[src/rtl/veririsc_pkg.sv]
// Shared types for the VeriRISC sequencer: opcode and phase encodings plus the ALUOP set.
package veririsc_pkg;

  typedef enum logic [2:0] {
    HLT = 3'd0, SKZ = 3'd1, ADD = 3'd2, AND = 3'd3,
    XOR = 3'd4, LDA = 3'd5, STO = 3'd6, JMP = 3'd7
  } opcode_t;

  typedef enum logic [2:0] {
    INST_ADDR = 3'd0, INST_FETCH = 3'd1, INST_LOAD = 3'd2, IDLE = 3'd3,
    OP_ADDR   = 3'd4, OP_FETCH   = 3'd5, ALU_OP    = 3'd6, STORE = 3'd7
  } phase_t;

  // One bit per opcode value: ADD, AND, XOR and LDA read memory and load the accumulator.
  localparam logic [7:0] ALUOP_MASK = 8'b0011_1100;

  function automatic logic is_aluop(input opcode_t op);
    return ALUOP_MASK[op];
  endfunction

endpackage

[src/rtl/veririsc_ctrl_if.sv]
// Sequencer bus: opcode/zero (and step when VERIRISC_CTRL_STEP_EN) in, phase and control strobes out.
interface veririsc_ctrl_if;
  import veririsc_pkg::*;

  opcode_t opcode;
  logic    zero;
`ifdef VERIRISC_CTRL_STEP_EN
  logic    step;
`endif
  phase_t  phase;
  logic    sel, rd, ld_ir, halt, inc_pc, ld_ac, ld_pc, wr, data_e;

  modport slave (
    input  opcode, zero,
`ifdef VERIRISC_CTRL_STEP_EN
    input  step,
`endif
    output phase, sel, rd, ld_ir, halt, inc_pc, ld_ac, ld_pc, wr, data_e
  );

  modport master (
    output opcode, zero,
`ifdef VERIRISC_CTRL_STEP_EN
    output step,
`endif
    input  phase, sel, rd, ld_ir, halt, inc_pc, ld_ac, ld_pc, wr, data_e
  );
endinterface

[src/rtl/veririsc_phase_gen.sv]
// Wrapping 3-bit phase register; advances only when adv is set, freeze flags a held cycle.
module veririsc_phase_gen
  import veririsc_pkg::*;
(
  input  logic   clk,
  input  logic   rst,
  input  logic   adv,
  output phase_t phase,
  output logic   freeze
);

  always_ff @(posedge clk or posedge rst) begin
    if (rst)      phase <= INST_ADDR;
    else if (adv) phase <= phase_t'(phase + 3'd1);
  end

  assign freeze = !adv;

endmodule

[src/rtl/veririsc_ctrl.sv]
// VeriRISC instruction sequencer: 8-phase cycle, halt latch and strobe decode.
// Optional single-step gating at INST_ADDR with `define VERIRISC_CTRL_STEP_EN.
module veririsc_ctrl
  import veririsc_pkg::*;
(
  input  logic            clk,
  input  logic            rst,
  veririsc_ctrl_if.slave  bus
);

  phase_t phase;
  logic   halted, hlt_now, adv, freeze, aluop;

  // Halt is evaluated in OP_ADDR only; the HLT edge itself must not move the phase on.
  always_comb begin
    hlt_now = (phase == OP_ADDR) && (halted || bus.opcode == HLT);
`ifdef VERIRISC_CTRL_STEP_EN
    adv     = !hlt_now && ((phase != INST_ADDR) || bus.step);
`else
    adv     = !hlt_now;
`endif
  end

  veririsc_phase_gen u_phase (
    .clk    (clk),
    .rst    (rst),
    .adv    (adv),
    .phase  (phase),
    .freeze (freeze)
  );

  // A frozen OP_ADDR can only mean halt entry or an existing halt.
  always_ff @(posedge clk or posedge rst) begin
    if (rst)                              halted <= 1'b0;
    else if (phase == OP_ADDR && freeze)  halted <= 1'b1;
  end

  assign aluop     = is_aluop(bus.opcode);
  assign bus.phase = phase;

  always_comb begin
    bus.sel    = 1'b0;
    bus.rd     = 1'b0;
    bus.ld_ir  = 1'b0;
    bus.halt   = 1'b0;
    bus.inc_pc = 1'b0;
    bus.ld_ac  = 1'b0;
    bus.ld_pc  = 1'b0;
    bus.wr     = 1'b0;
    bus.data_e = 1'b0;
    case (phase)
      INST_ADDR:  bus.sel = 1'b1;
      INST_FETCH: begin
        bus.sel = 1'b1;
        bus.rd  = 1'b1;
      end
      INST_LOAD, IDLE: begin
        bus.sel   = 1'b1;
        bus.rd    = 1'b1;
        bus.ld_ir = 1'b1;
      end
      OP_ADDR: begin
        bus.inc_pc = !halted;
        bus.halt   = hlt_now;
      end
      OP_FETCH:   bus.rd = aluop;
      ALU_OP: begin
        bus.rd     = aluop;
        bus.inc_pc = (bus.opcode == SKZ) && bus.zero;
        bus.ld_pc  = (bus.opcode == JMP);
        bus.data_e = (bus.opcode == STO);
      end
      STORE: begin
        bus.rd     = aluop;
        bus.ld_ac  = aluop;
        bus.ld_pc  = (bus.opcode == JMP);
        bus.wr     = (bus.opcode == STO);
        bus.data_e = (bus.opcode == STO);
      end
      default: ;
    endcase
  end

endmodule

[src/flat_wrapper.sv]
// flat-port wrapper written by rule: the top's interface ports become plain ports
module veririsc_ctrl_flat import veririsc_pkg::*;
  (clk, rst, bus_opcode, bus_zero, bus_phase, bus_sel, bus_rd, bus_ld_ir, bus_halt, bus_inc_pc, bus_ld_ac, bus_ld_pc, bus_wr, bus_data_e);
  veririsc_ctrl_if bus_i ();
  input  logic clk;
  input  logic rst;
  input wire logic [$bits(bus_i.opcode)-1:0] bus_opcode;
  input wire logic [$bits(bus_i.zero)-1:0] bus_zero;
  output wire logic [$bits(bus_i.phase)-1:0] bus_phase;
  output wire logic [$bits(bus_i.sel)-1:0] bus_sel;
  output wire logic [$bits(bus_i.rd)-1:0] bus_rd;
  output wire logic [$bits(bus_i.ld_ir)-1:0] bus_ld_ir;
  output wire logic [$bits(bus_i.halt)-1:0] bus_halt;
  output wire logic [$bits(bus_i.inc_pc)-1:0] bus_inc_pc;
  output wire logic [$bits(bus_i.ld_ac)-1:0] bus_ld_ac;
  output wire logic [$bits(bus_i.ld_pc)-1:0] bus_ld_pc;
  output wire logic [$bits(bus_i.wr)-1:0] bus_wr;
  output wire logic [$bits(bus_i.data_e)-1:0] bus_data_e;
  assign bus_i.opcode = bus_opcode;
  assign bus_i.zero = bus_zero;
  assign bus_phase = bus_i.phase;
  assign bus_sel = bus_i.sel;
  assign bus_rd = bus_i.rd;
  assign bus_ld_ir = bus_i.ld_ir;
  assign bus_halt = bus_i.halt;
  assign bus_inc_pc = bus_i.inc_pc;
  assign bus_ld_ac = bus_i.ld_ac;
  assign bus_ld_pc = bus_i.ld_pc;
  assign bus_wr = bus_i.wr;
  assign bus_data_e = bus_i.data_e;
  veririsc_ctrl u_core (.clk(clk), .rst(rst), .bus(bus_i));
endmodule
[config.mk]
export PLATFORM = asap7
export DESIGN_NAME = veririsc_ctrl_flat
export DESIGN_NICKNAME = d
export VERILOG_FILES = /design/src/rtl/veririsc_pkg.sv /design/src/rtl/veririsc_ctrl_if.sv /design/src/rtl/veririsc_phase_gen.sv /design/src/rtl/veririsc_ctrl.sv /design/src/flat_wrapper.sv
export SDC_FILE = /design/constraint.sdc
export NUM_CORES = 1
export LEC_CHECK = 0
export ABC_AREA = 1
export BUFFER_PORTS_ARGS = -buffer_cell BUFx2_ASAP7_75t_R
export CORE_AREA = 2.5 2.5 6.6 6.8
export CORNER = TC
export CTS_CLUSTER_SIZE = 24
export DETAILED_ROUTE_END_ITERATION = 12
export DIE_AREA = 0 0 9.1 9.3
export PLACE_DENSITY = 0.66
export SLEW_MARGIN = 20
export SYNTH_ARGS = -nofsm -noshare
export SYNTH_HDL_FRONTEND = slang
export SYNTH_SLANG_ARGS = --single-unit
[constraint.sdc]
# times in ps, capacitances in fF
create_clock -name clk -period 260 [get_ports clk]
set_clock_uncertainty 5 [all_clocks]
set_input_delay 52 -clock clk [delete_from_list [all_inputs] [get_ports clk]]
set_output_delay 52 -clock clk [all_outputs]
set_load 0.5 [all_outputs]
==> run metrics, run 1 <==
FFs w/ async S/R, synth 100%; Syn Inst Count 40; Die Ht 9.30 um; final worst slack 5.05 ps; die area between 80 and 90 um^2; num ports 18; P&R area growth vs syn 52.7%; Critical Path, Cell by Cell INVx4 > NAND3x2 > INVx2 > AND2x4 > BUFx6f; maximum vdd drop approximately 1.4 mV; Setup crit end kind output port; min-delay worst type in -> async; CP Data Arrival Time 198 ps; clock-pin slew on the worst setup and hold paths between 9 and 10 ps; vias in the first global route 380; CTS H-tree depth 1; worst-case reg-to-reg path depth 5; RSZ-0062 raised after global routing true; Max Fclk 3920 MHz; syn avg cell area ~0.13 um^2; routability congestion estimate 0.476; Detailed Place HPWL between 100 and 150 um; FF-to-FF End u_core.u_phase.phase[0]; Ys Warns 1; CP Launch Type register; endpoints failing hold 0; leading area contributor after synthesis DFFASRHQNx1; post-DR wirelength/cell approximately 1.2 um; footprint of the multi-input gates 2.86 um^2; Synth Flop Type DFFASRHQNx1; total gr overflow 0; crit path time final between 200 and 300 ps; CP delay by family, top flip-flops; hold_buf cts 0; DR pass1 iterations 1; Die W 9.10 um; CTS Sinks 4; NumNets Final between 70 and 80; DRC viols 0; share of cells above drive strength 1 53.8%; synth top area cells DFFASRHQNx1 29%, NOR2x1 8.5%, NAND2x1 6.8%; GRT Total Usage between 1.5 and 2%; worst skew pair latency 34 ps; final setup fails 0; Post-Route WL about 120 um; Via density ~4.3; Buf/Inv on CP 3; sequential area share after synthesis between 20% and 30%; Cell Rows 15; root buffer cell BUFx2; Max-Cap Viols 0; post-synth top area share between 20 and 30%; TritonCTS clock tree built; dpl ws between 20 and 25 ps; worst stage delay on the critical path about 77 ps; clk buf depth 2; CP Class reg -> out; Initial Utilization roughly a third; fillers 109; Slew @ Worst Pin between 50 and 60 ps; Finished Core Util a little under half; #FFs+latches synth 4; slew margin rel. between 80% and 90%; pwr dens 4670 nW/um^2; synthesized area slightly above 5 um^2; register area around 1.5 um^2; r2r setup slk roughly 77 ps; period utilization about 100%; via count just over 400; Ant. Diodes 0; Data required, critical path ~200 ps; CP max FO 3; RR Startpoint u_core.u_phase.phase[2]; slowest cell on the critical path DFFASRHQNx1; largest net degree at the start of global routing 7; Initial DRC Count 0; Routed Antenna Nets 0; static leakage around 8 nW; post-synth cell types 21; core area 16.4 um^2; Post-synth top cells 5 x INVx1, 5 x NOR2x1, 4 x DFFASRHQNx1, 4 x NAND2x1; total CTS buffers 3; Buffers on Ports 17; status finished clean; first-pass GRT wire length between 150 and 200 um; Final Max Tran Viols 0
-- routing by layer --
metal / global-route usage [%] / vias up / wire (um)
M7: 0 / - / 0
M6: 0 / 0 / 0
M5: 0.765 / 2 / 11
M4: 2.23 / 15 / 17
M3: 3.36 / 25 / 56
M2: 2.90 / 198 / 34
M1: - / 166 / -
-- power breakdown --
| group | switching (W) | leakage [nW] | internal [W] |
|---|---|---|---|
| clock | 0.00000703 | 0.205 | 0.0000116 |
| combinational | 0.00000324 | 7.09 | 0.00000203 |
| sequential | 0 | 0.695 | 0.0000128 |
| total | 0.0000103 | 7.99 | 0.0000264 |
-- worst reg2reg max path, stage delays in order (launching register included) --
cell         delay, ps
DFFASRHQNx1         77
INVx4               16
NAND3x2             23
INVx2               12
BUFx3               19
AOI21x1             11
-- cell type report --
type	count	area share (%)
Multi-Input combinational cell	25	36.4
Timing Repair Buffer	21	22.6
Sequential cell	4	19.3
Tap cell	30	11.1
Inverter	8	5.57
Clock buffer	3	2.78
Tie cell	4	2.23
-- metrics by stage --
stage          cell area (um^2)  hold slack (ps)  instances  setup TNS [ps]  power [W]
2_1_floorplan              5.28             34.5         43               0  0.0000161
3_3_place_gp               7.10             53.2         88               0  0.0000182
3_5_place_dp               7.10             53.3         88               0  0.0000182
4_1_cts                    7.70             17.3         94               0  0.0000367
5_1_grt                    7.86             18.4         95           -1.05  0.0000377
6_report                   7.86             18.1         95               0  0.0000367
-- registers in the layout, summed over array words and instances, names as in the netlist --
name / flops
u_core.halted: 1
u_core.u_phase.phase: 3
-- how the worst max path moves through the flow --
stage,from,end,slack [ps],depth (start not counted)
6_report,u_core.u_phase.phase[2],bus_halt,5,5
5_1_grt,u_core.u_phase.phase[2],bus_halt,-1,5
3_3_place_gp,u_core.u_phase.phase[1],bus_halt,22,4
3_5_place_dp,u_core.u_phase.phase[1],bus_halt,21,4
4_1_cts,u_core.u_phase.phase[2],bus_halt,4,5
2_1_floorplan,u_core.u_phase.phase[2],bus_halt,59,4
-- cell usage in the layout (no fill, tap or decap), drive strengths merged --
cell type	count
OR2	1
AND4	1
NAND3	2
XOR2	1
DFFASRHQN	4
AND3	2
AND2	3
NOR2	6
TIEHI	4
OAI21	2
AOI21	2
OAI22	1
INV	8
BUF	24
NAND2	4
-- cell families after synthesis --
logic type | after synthesis | synth area share [%]
AOI/OAI and AO/OA | 5 | 11.9
buffers and inverters | 10 | 14.2
and+or+nand+nor | 19 | 40.5
other | 1 | 0.850
xor gates and xnor gates | 1 | 3.12
DFF | 4 | 29.5
-- what timing repair did --
action	4_1_cts	5_1_grt
hold endpoints to repair	0	0
endpoints found under the setup margin	6	1
gates resized for setup	0	2
pin swaps	0	1
setup buffers	3	1
Power figures use the tool's default switching activity.
==> run 2: changes to the inputs <==
--- a/config.mk
+++ b/config.mk
@@ -7,11 +7,11 @@
 export LEC_CHECK = 0
 export ABC_AREA = 1
 export BUFFER_PORTS_ARGS = -buffer_cell BUFx2_ASAP7_75t_R
-export CORE_AREA = 2.5 2.5 6.6 6.8
+export CORE_AREA = 1 1 5.1 5.3
 export CORNER = TC
 export CTS_CLUSTER_SIZE = 24
 export DETAILED_ROUTE_END_ITERATION = 12
-export DIE_AREA = 0 0 9.1 9.3
+export DIE_AREA = 0 0 6.1 6.3
 export PLACE_DENSITY = 0.66
 export SLEW_MARGIN = 20
 export SYNTH_ARGS = -nofsm -noshare
==> constraint.sdc (replaced) <==
# times in ps, capacitances in fF
create_clock -name clk -period 320 [get_ports clk]
set_clock_uncertainty 5 [all_clocks]
set_input_delay 64 -clock clk [delete_from_list [all_inputs] [get_ports clk]]
set_output_delay 64 -clock clk [all_outputs]
set_load 0.5 [all_outputs]
==> run 2 against run 1 <==
Worst hold slack better by 11 ps; largest cell class unchanged; worst setup slack better by 28 ps; non-clock buffer count is 4 lower; cell count is 4.2% lower.
==> run metrics, run 2 (same netlist as run 1, synthesis figures left out) <==
P&R area growth vs syn 42.2%; Sequential Power Share 35.1% (+0.3 points); die area 38.4 um^2 (-55%); num ports 18 (unchanged); slowest cell on the critical path DFFASRHQNx1; Cell Rows 15 (unchanged); footprint of the multi-input gates 2.86 um^2 (unchanged); Post-Route WL 88 um (-25%); Gate power share 14.4% (about the same); Max Fclk around 3500 MHz; Final Max Tran Viols 0 (unchanged); register area 1.52 um^2 (unchanged); post_cts resized 0 (unchanged); Die Ht 6.30 um (-32%); core area 16.4 um^2 (unchanged); Critical Path, Cell by Cell NAND3x2 > INVx2 > AND2x4 > BUFx2; Max-Cap Viols 0 (unchanged); Setup crit end kind output port; Initial Utilization 31.4% (unchanged); Switching Share 27.5% (-0.49 points); WL M4 11 um (-35%); CP Class reg -> out; status finished clean; Initial DRC Count 11 (+11); hold_buf cts 0 (unchanged); clk buf depth 2 (unchanged); CP max FO 6 (+3); total gr overflow 0 (unchanged); M2 WL 27 um (-21%); CP delay by family, top flip-flops; dpl ws 69.6 ps (+48.9 ps); worst skew pair latency 34 ps (about the same); Slew @ Worst Pin 87.9 ps (+28.1 ps); via count 381 (-6.2%); most common cell after layout, fill and taps aside BUFx2; Ant. Diodes 0 (unchanged); sw power 0.00000814 W (-21%); largest net degree at the start of global routing 7 (unchanged); Die W 6.10 um (-33%); post-DR wirelength/cell 0.967 um (-22%); root buffer cell BUFx2; NumNets Final 69 (-5.5%); CTS H-tree depth 1 (unchanged); routability congestion estimate 0.473 (-0.65%); Finished Cell Area 7.32 um^2 (-6.9%); Setup Fix Bufs, Post-CTS 0 (-3); Data required, critical path 251 ps (+48 ps); Routed Antenna Nets 0 (unchanged); Buf/Inv on CP 2 (-1); largest reg by FF count u_core.u_phase.phase; Int Pwr 0.0000214 W (-19%); vias in the first global route 412 (+8.4%); worst stage delay on the critical path 91 ps (+14 ps); setup TNS 0 ps (unchanged); share of cells above drive strength 1 50.8% (-3.0 points); slew margin rel. 72.5% (-8.8 points); first-pass GRT wire length 155 um (-17%); max reg flops 3 (unchanged); RSZ-0062 raised after global routing false; largest registers u_core.u_phase.phase: 3 flops, u_core.halted: 1 flops; commonest non-fill, non-tap cells in the layout 20 x BUFx2, 5 x INVx1, 5 x NOR2x1; DRC viols 0 (unchanged); clock-pin slew on the worst setup and hold paths 9 ps (about the same); GRT Total Usage 3.31% (+1.5 points); CTS Sinks 4 (unchanged); final worst slack 32.6 ps (+27.5 ps); min-delay worst type in -> async; Via density 4.19 (-2.0%); fillers 102 (-6.4%); DR pass1 iterations 4 (+3); power share of the clock group 50.5% (-0.3 points); total CTS buffers 3 (unchanged); Placed Instance Area 7.10 um^2 (unchanged); final setup fails 0 (unchanged); maximum vdd drop 0.883 mV (-37%); CP Launch Type register; static leakage 6.46 nW (-19%); Finished Core Util 44.6% (-3.3 points); crit path time final between 200 and 300 ps; Detailed Place HPWL 80.5 um (-24%); endpoints failing hold 0 (unchanged); Buffers on Ports 17 (unchanged); M3 wire length 41 um (-27%); period utilization about nine tenths; TritonCTS clock tree built; pwr dens 4040 nW/um^2 (-13%); CP Data Arrival Time 218 ps (+20 ps)
## run 2: cell types whose count changed in the layout (fill, tap and decap cells not counted)
| cell | delta |
|---|---|
| BUFx2 | +1 |
| BUFx6f | -3 |
| BUFx3 | -2 |
## run 2: worst paths after layout
path | startpoint | end | slack, ps | cells past startpoint
min in group clk | bus_opcode[1] | u_core.u_phase.phase[0] | 57 | 3
hold / removal | rst | u_core.halted | 29 | 2
max in group asynchronous | rst | u_core.u_phase.phase[0] | 269 | 2
setup reg to reg | u_core.u_phase.phase[1] | u_core.u_phase.phase[2] | 134 | 2
hold reg to reg | u_core.halted | u_core.halted | 57 | 1
setup / recovery | u_core.u_phase.phase[1] | bus_halt | 33 | 4
## run 2: worst reg2reg max path: stages, from the launching register on
cell and delay, ps:
DFFASRHQNx1 91, NOR2x1 35, XOR2x2 39
## run 2: power groups by stage
stage	clock network [W]	logic, W	registers (W)
after floorplan	0	0.00000257	0.0000106
after global placement	0	0.00000425	0.0000106
after detailed placement	0	0.00000426	0.0000106
after CTS	0.0000151	0.00000426	0.0000104
after global routing	0.0000158	0.00000452	0.0000104
final	0.0000149	0.00000425	0.0000104
## run 2: area by class of cell
type | count | share of cell area [%]
Sequential cell | 4 | 20.7
Inverter | 8 | 5.98
Tap cell | 30 | 12.0
Tie cell | 4 | 2.39
Timing Repair Buffer | 17 | 16.9
Clock buffer | 3 | 2.99
Multi-Input combinational cell | 25 | 39.0
## run 2: metrics by stage
step | hold WS (ps) | power, W | instances
5_1_grt | 31.1 | 0.0000307 | 91
2_1_floorplan | 46.5 | 0.0000131 | 43
4_1_cts | 29.3 | 0.0000297 | 91
6_report | 29.3 | 0.0000296 | 91
3_3_place_gp | 59.0 | 0.0000148 | 88
3_5_place_dp | 59.4 | 0.0000148 | 88
## run 2: per-layer routing
| layer | vias up | global-route usage (%) | share of wire, % |
|---|---|---|---|
| M7 | - | 0 | 0 |
| M4 | 14 | 3.21 | 13 |
| M5 | 0 | 1.85 | 6.8 |
| M1 | 158 | - | - |
| M3 | 21 | 6.02 | 47 |
| M2 | 188 | 5.46 | 31 |
| M6 | 0 | 0 | 0 |
==> run 3: changes to the inputs <==
--- a/config.mk
+++ b/config.mk
@@ -12,8 +12,10 @@
 export CTS_CLUSTER_SIZE = 24
 export DETAILED_ROUTE_END_ITERATION = 12
 export DIE_AREA = 0 0 6.1 6.3
-export PLACE_DENSITY = 0.66
+export PLACE_DENSITY = 0.7
 export SLEW_MARGIN = 20
 export SYNTH_ARGS = -nofsm -noshare
 export SYNTH_HDL_FRONTEND = slang
+export SYNTH_HIERARCHICAL = 1
+export SYNTH_MINIMUM_KEEP_SIZE = 0
 export SYNTH_SLANG_ARGS = --single-unit
==> run 3 against run 2 <==
Maximum frequency is 5.2% lower; global-route usage is 0.057 points lower; highest routed layer unchanged; clock-buffer cell count stayed put; die area stayed put; final area is 11% higher; non-clock buffer count is 1 higher; synthesized area is 12% higher; cell count is 7.7% higher; via count is 2.4% higher; worst hold slack worse by 6.7 ps; sequential share of layout area is 2.1 points lower; critical path type unchanged; synthesized cell count is 15% higher.
==> run metrics, run 3 <==
status finished clean; CP delay by family, top simple AND/OR/NAND/NOR gates; post_cts resized 0 (unchanged); Final Max Tran Viols 0 (unchanged); syn avg cell area 0.126 um^2 (-2.2%); NumNets Final 76 (+10%); Buffers on Ports 17 (unchanged); via count 390 (+2.4%); max reg flops 3 (unchanged); post-DR wirelength/cell 0.867 um (-10%); Initial DRC Count 1 (-10); vias in the first global route 413 (+0.24%); Die Ht 6.30 um (unchanged); overall power 0.000136 W (+360%); Ant. Diodes 0 (unchanged); post-synthesis adder-cell area fraction 0% (unchanged); Simple-Gate Fraction of Synth Area 37.8% (-2.7 points); Critical Path, Cell by Cell INVx1 > NAND2x2 > NOR2x2 > NAND2x2 > NOR2x2 > BUFx2; worst stage delay on the critical path 70 ps (-21 ps); pwr dens 16700 nW/um^2 (+310%); TritonCTS clock tree built; hold_buf cts 0 (unchanged); crit path time final 303 ps (+15.8 ps); CP max FO 4 (-2); DRC viols 0 (unchanged); final setup fails 0 (unchanged); root buffer cell BUFx2; Setup Fix Bufs, Post-CTS 0 (unchanged); largest reg by FF count u_core/u_phase/phase; Via density 3.98 (-4.9%); share of cells above drive strength 1 52.9% (+2.1 points); slowest cell on the critical path DFFASRHQNx1; total CTS buffers 3 (unchanged); Buf/Inv on CP 2 (unchanged); Setup crit end kind output port; xor and xnor fraction of the mapped netlist area 11.6% (+8.5 points); r2r setup slk 57 ps (-76 ps); Max Fclk 3300 MHz (-5.2%); Max-Cap Viols 0 (unchanged); worst skew pair latency 34 ps (about the same); Initial Utilization 35.3% (+3.9 points); worst-case reg-to-reg path depth 8 (+6); Post-synth top cells 10 x INVx1, 4 x DFFASRHQNx1, 4 x NOR2x2; Post-Route WL 85 um (-3.4%); Ys Warns 34 (+33); clock-pin slew on the worst setup and hold paths 9 ps (about the same); Synth Flop Type DFFASRHQNx1; CP Depth 6 (+2); CTS H-tree depth 1 (unchanged); #FFs+latches synth 4 (unchanged); clk buf depth 2 (unchanged); synth top area cells DFFASRHQNx1 26%, NOR2x2 10%, INVx1 7.6%; num ports 18 (unchanged); Data required, critical path 251 ps (about the same); slew margin rel. 82.0% (+9.5 points); post-synth top area share 26.2% (-3.3 points); largest net degree at the start of global routing 7 (unchanged); Die W 6.10 um (unchanged); min-delay worst type in -> async; GRT Total Usage 3.26% (-0.057 points); maximum vdd drop 2.75 mV (+210%); post-synthesis compound-gate area fraction 8.06% (-3.8 points); first-pass GRT wire length 155 um (unchanged); endpoints failing hold 0 (unchanged); synthesized area 5.79 um^2 (+12%); RSZ-0062 raised after global routing false; CP Class reg -> out; CP Launch Type register; sequential area share after synthesis 26.2% (-3.3 points); largest family of logic cells by synthesized area simple AND/OR/NAND/NOR gates; largest registers u_core/u_phase/phase: 3 flops, u_core/halted: 1 flops; die area 38.4 um^2 (unchanged); Routed Antenna Nets 0 (unchanged); Cell Rows 15 (unchanged); Slew @ Worst Pin 57.5 ps (-30.4 ps); FFs w/ async S/R, synth 100% (unchanged); core area 16.4 um^2 (unchanged); top-count cell post-synth INVx1; P&R area growth vs syn 40.8%; DR pass1 iterations 2 (-2); static leakage 5.77 nW (-11%); post-synth cell types 18 (-14%); leading area contributor after synthesis DFFASRHQNx1; commonest non-fill, non-tap cells in the layout 20 x BUFx2, 10 x INVx1, 4 x NOR2x2, 4 x DFFASRHQNx1, 4 x TIEHIx1; total gr overflow 0 (unchanged); Syn Inst Count 46 (+15%); Detailed Place HPWL 82.5 um (+2.5%); most common cell after layout, fill and taps aside BUFx2; CTS Sinks 4 (unchanged); period utilization 94.8% (+4.9 points); routability congestion estimate 0.484 (+2.4%); CP Data Arrival Time 234 ps (+16 ps); setup TNS 0 ps (unchanged)
run 3: cell types whose count changed in the layout (fill, tap and decap cells not counted), sizes merged:
cell and change:
XOR2 +1, NAND2 +2, XNOR2 +2, INV +6, NOR2 -1, AND2 -1
NOR3 +2, OAI22 -1, BUF +1, AND4 -1, AND3 -2, OR2 -1
run 3: final timing paths:
kind	startpoint	end
worst min register to register	u_core/halted	u_core/halted
max in group asynchronous	rst	u_core/u_phase/phase[1]
worst min-delay path	rst	u_core/halted
min in group clk	u_core/halted	u_core/halted
worst max register to register	u_core/u_phase/phase[1]	u_core/u_phase/phase[2]
worst max-delay path	u_core/u_phase/phase[1]	bus_wr
run 3: worst register-to-register path: cells and delay by family, from the launching register on:
kind / cells / stage delay, ps
xor+xnor: 1 / 24
flops: 1 / 72
buf+inv: 3 / 64
simple gates: 4 / 78
run 3: metrics by stage:
stage                     area [um^2]  cells  worst slack (ps)  util, %  hold slack [ps]
after global placement           7.93     95              52.1     48.4             58.3
after floorplan                  5.88     48              64.5        -             41.4
final                            8.15     98              16.8     49.7             22.7
after global routing             8.15     98              4.77     49.7             21.4
after CTS                        8.15     98              14.2     49.7             22.6
after detailed placement         7.93     95              51.1     48.4             58.7
run 3: layer usage:
metal	vias up	GRT usage [%]	wire length (um)
M7	-	0	0
M6	0	0	0
M5	0	2.72	5
M4	9	1.83	13
M3	21	5.86	38
M2	194	5.78	27
M1	166	-	-
run 3: cell families after synthesis:
logic type             Yosys count
AO/OA/AOI/OAI                    4
AND/OR/NAND/NOR                 17
other                            2
XOR/XNOR                         4
buffers and inverters           15
flip-flops                       4
run 3: area by class of cell:
| type | count | area [um^2] |
|---|---|---|
| timing repair buffer | 18 | 1.33 |
| multi-input combinational | 25 | 3.32 |
| sequential | 4 | 1.52 |
| inverter | 14 | 0.714 |
| clock buffer | 3 | 0.219 |
| fill | 103 | 8.25 |
| tap | 30 | 0.875 |
| tie | 4 | 0.175 |
run 3: where the power goes:
group	total [W]	leakage [nW]	switching, W	internal [W]
sequential	0.0000313	0.749	0.00000689	0.0000244
combinational	0.0000897	4.81	0.0000495	0.0000401
clock	0.0000151	0.205	0.00000567	0.00000940
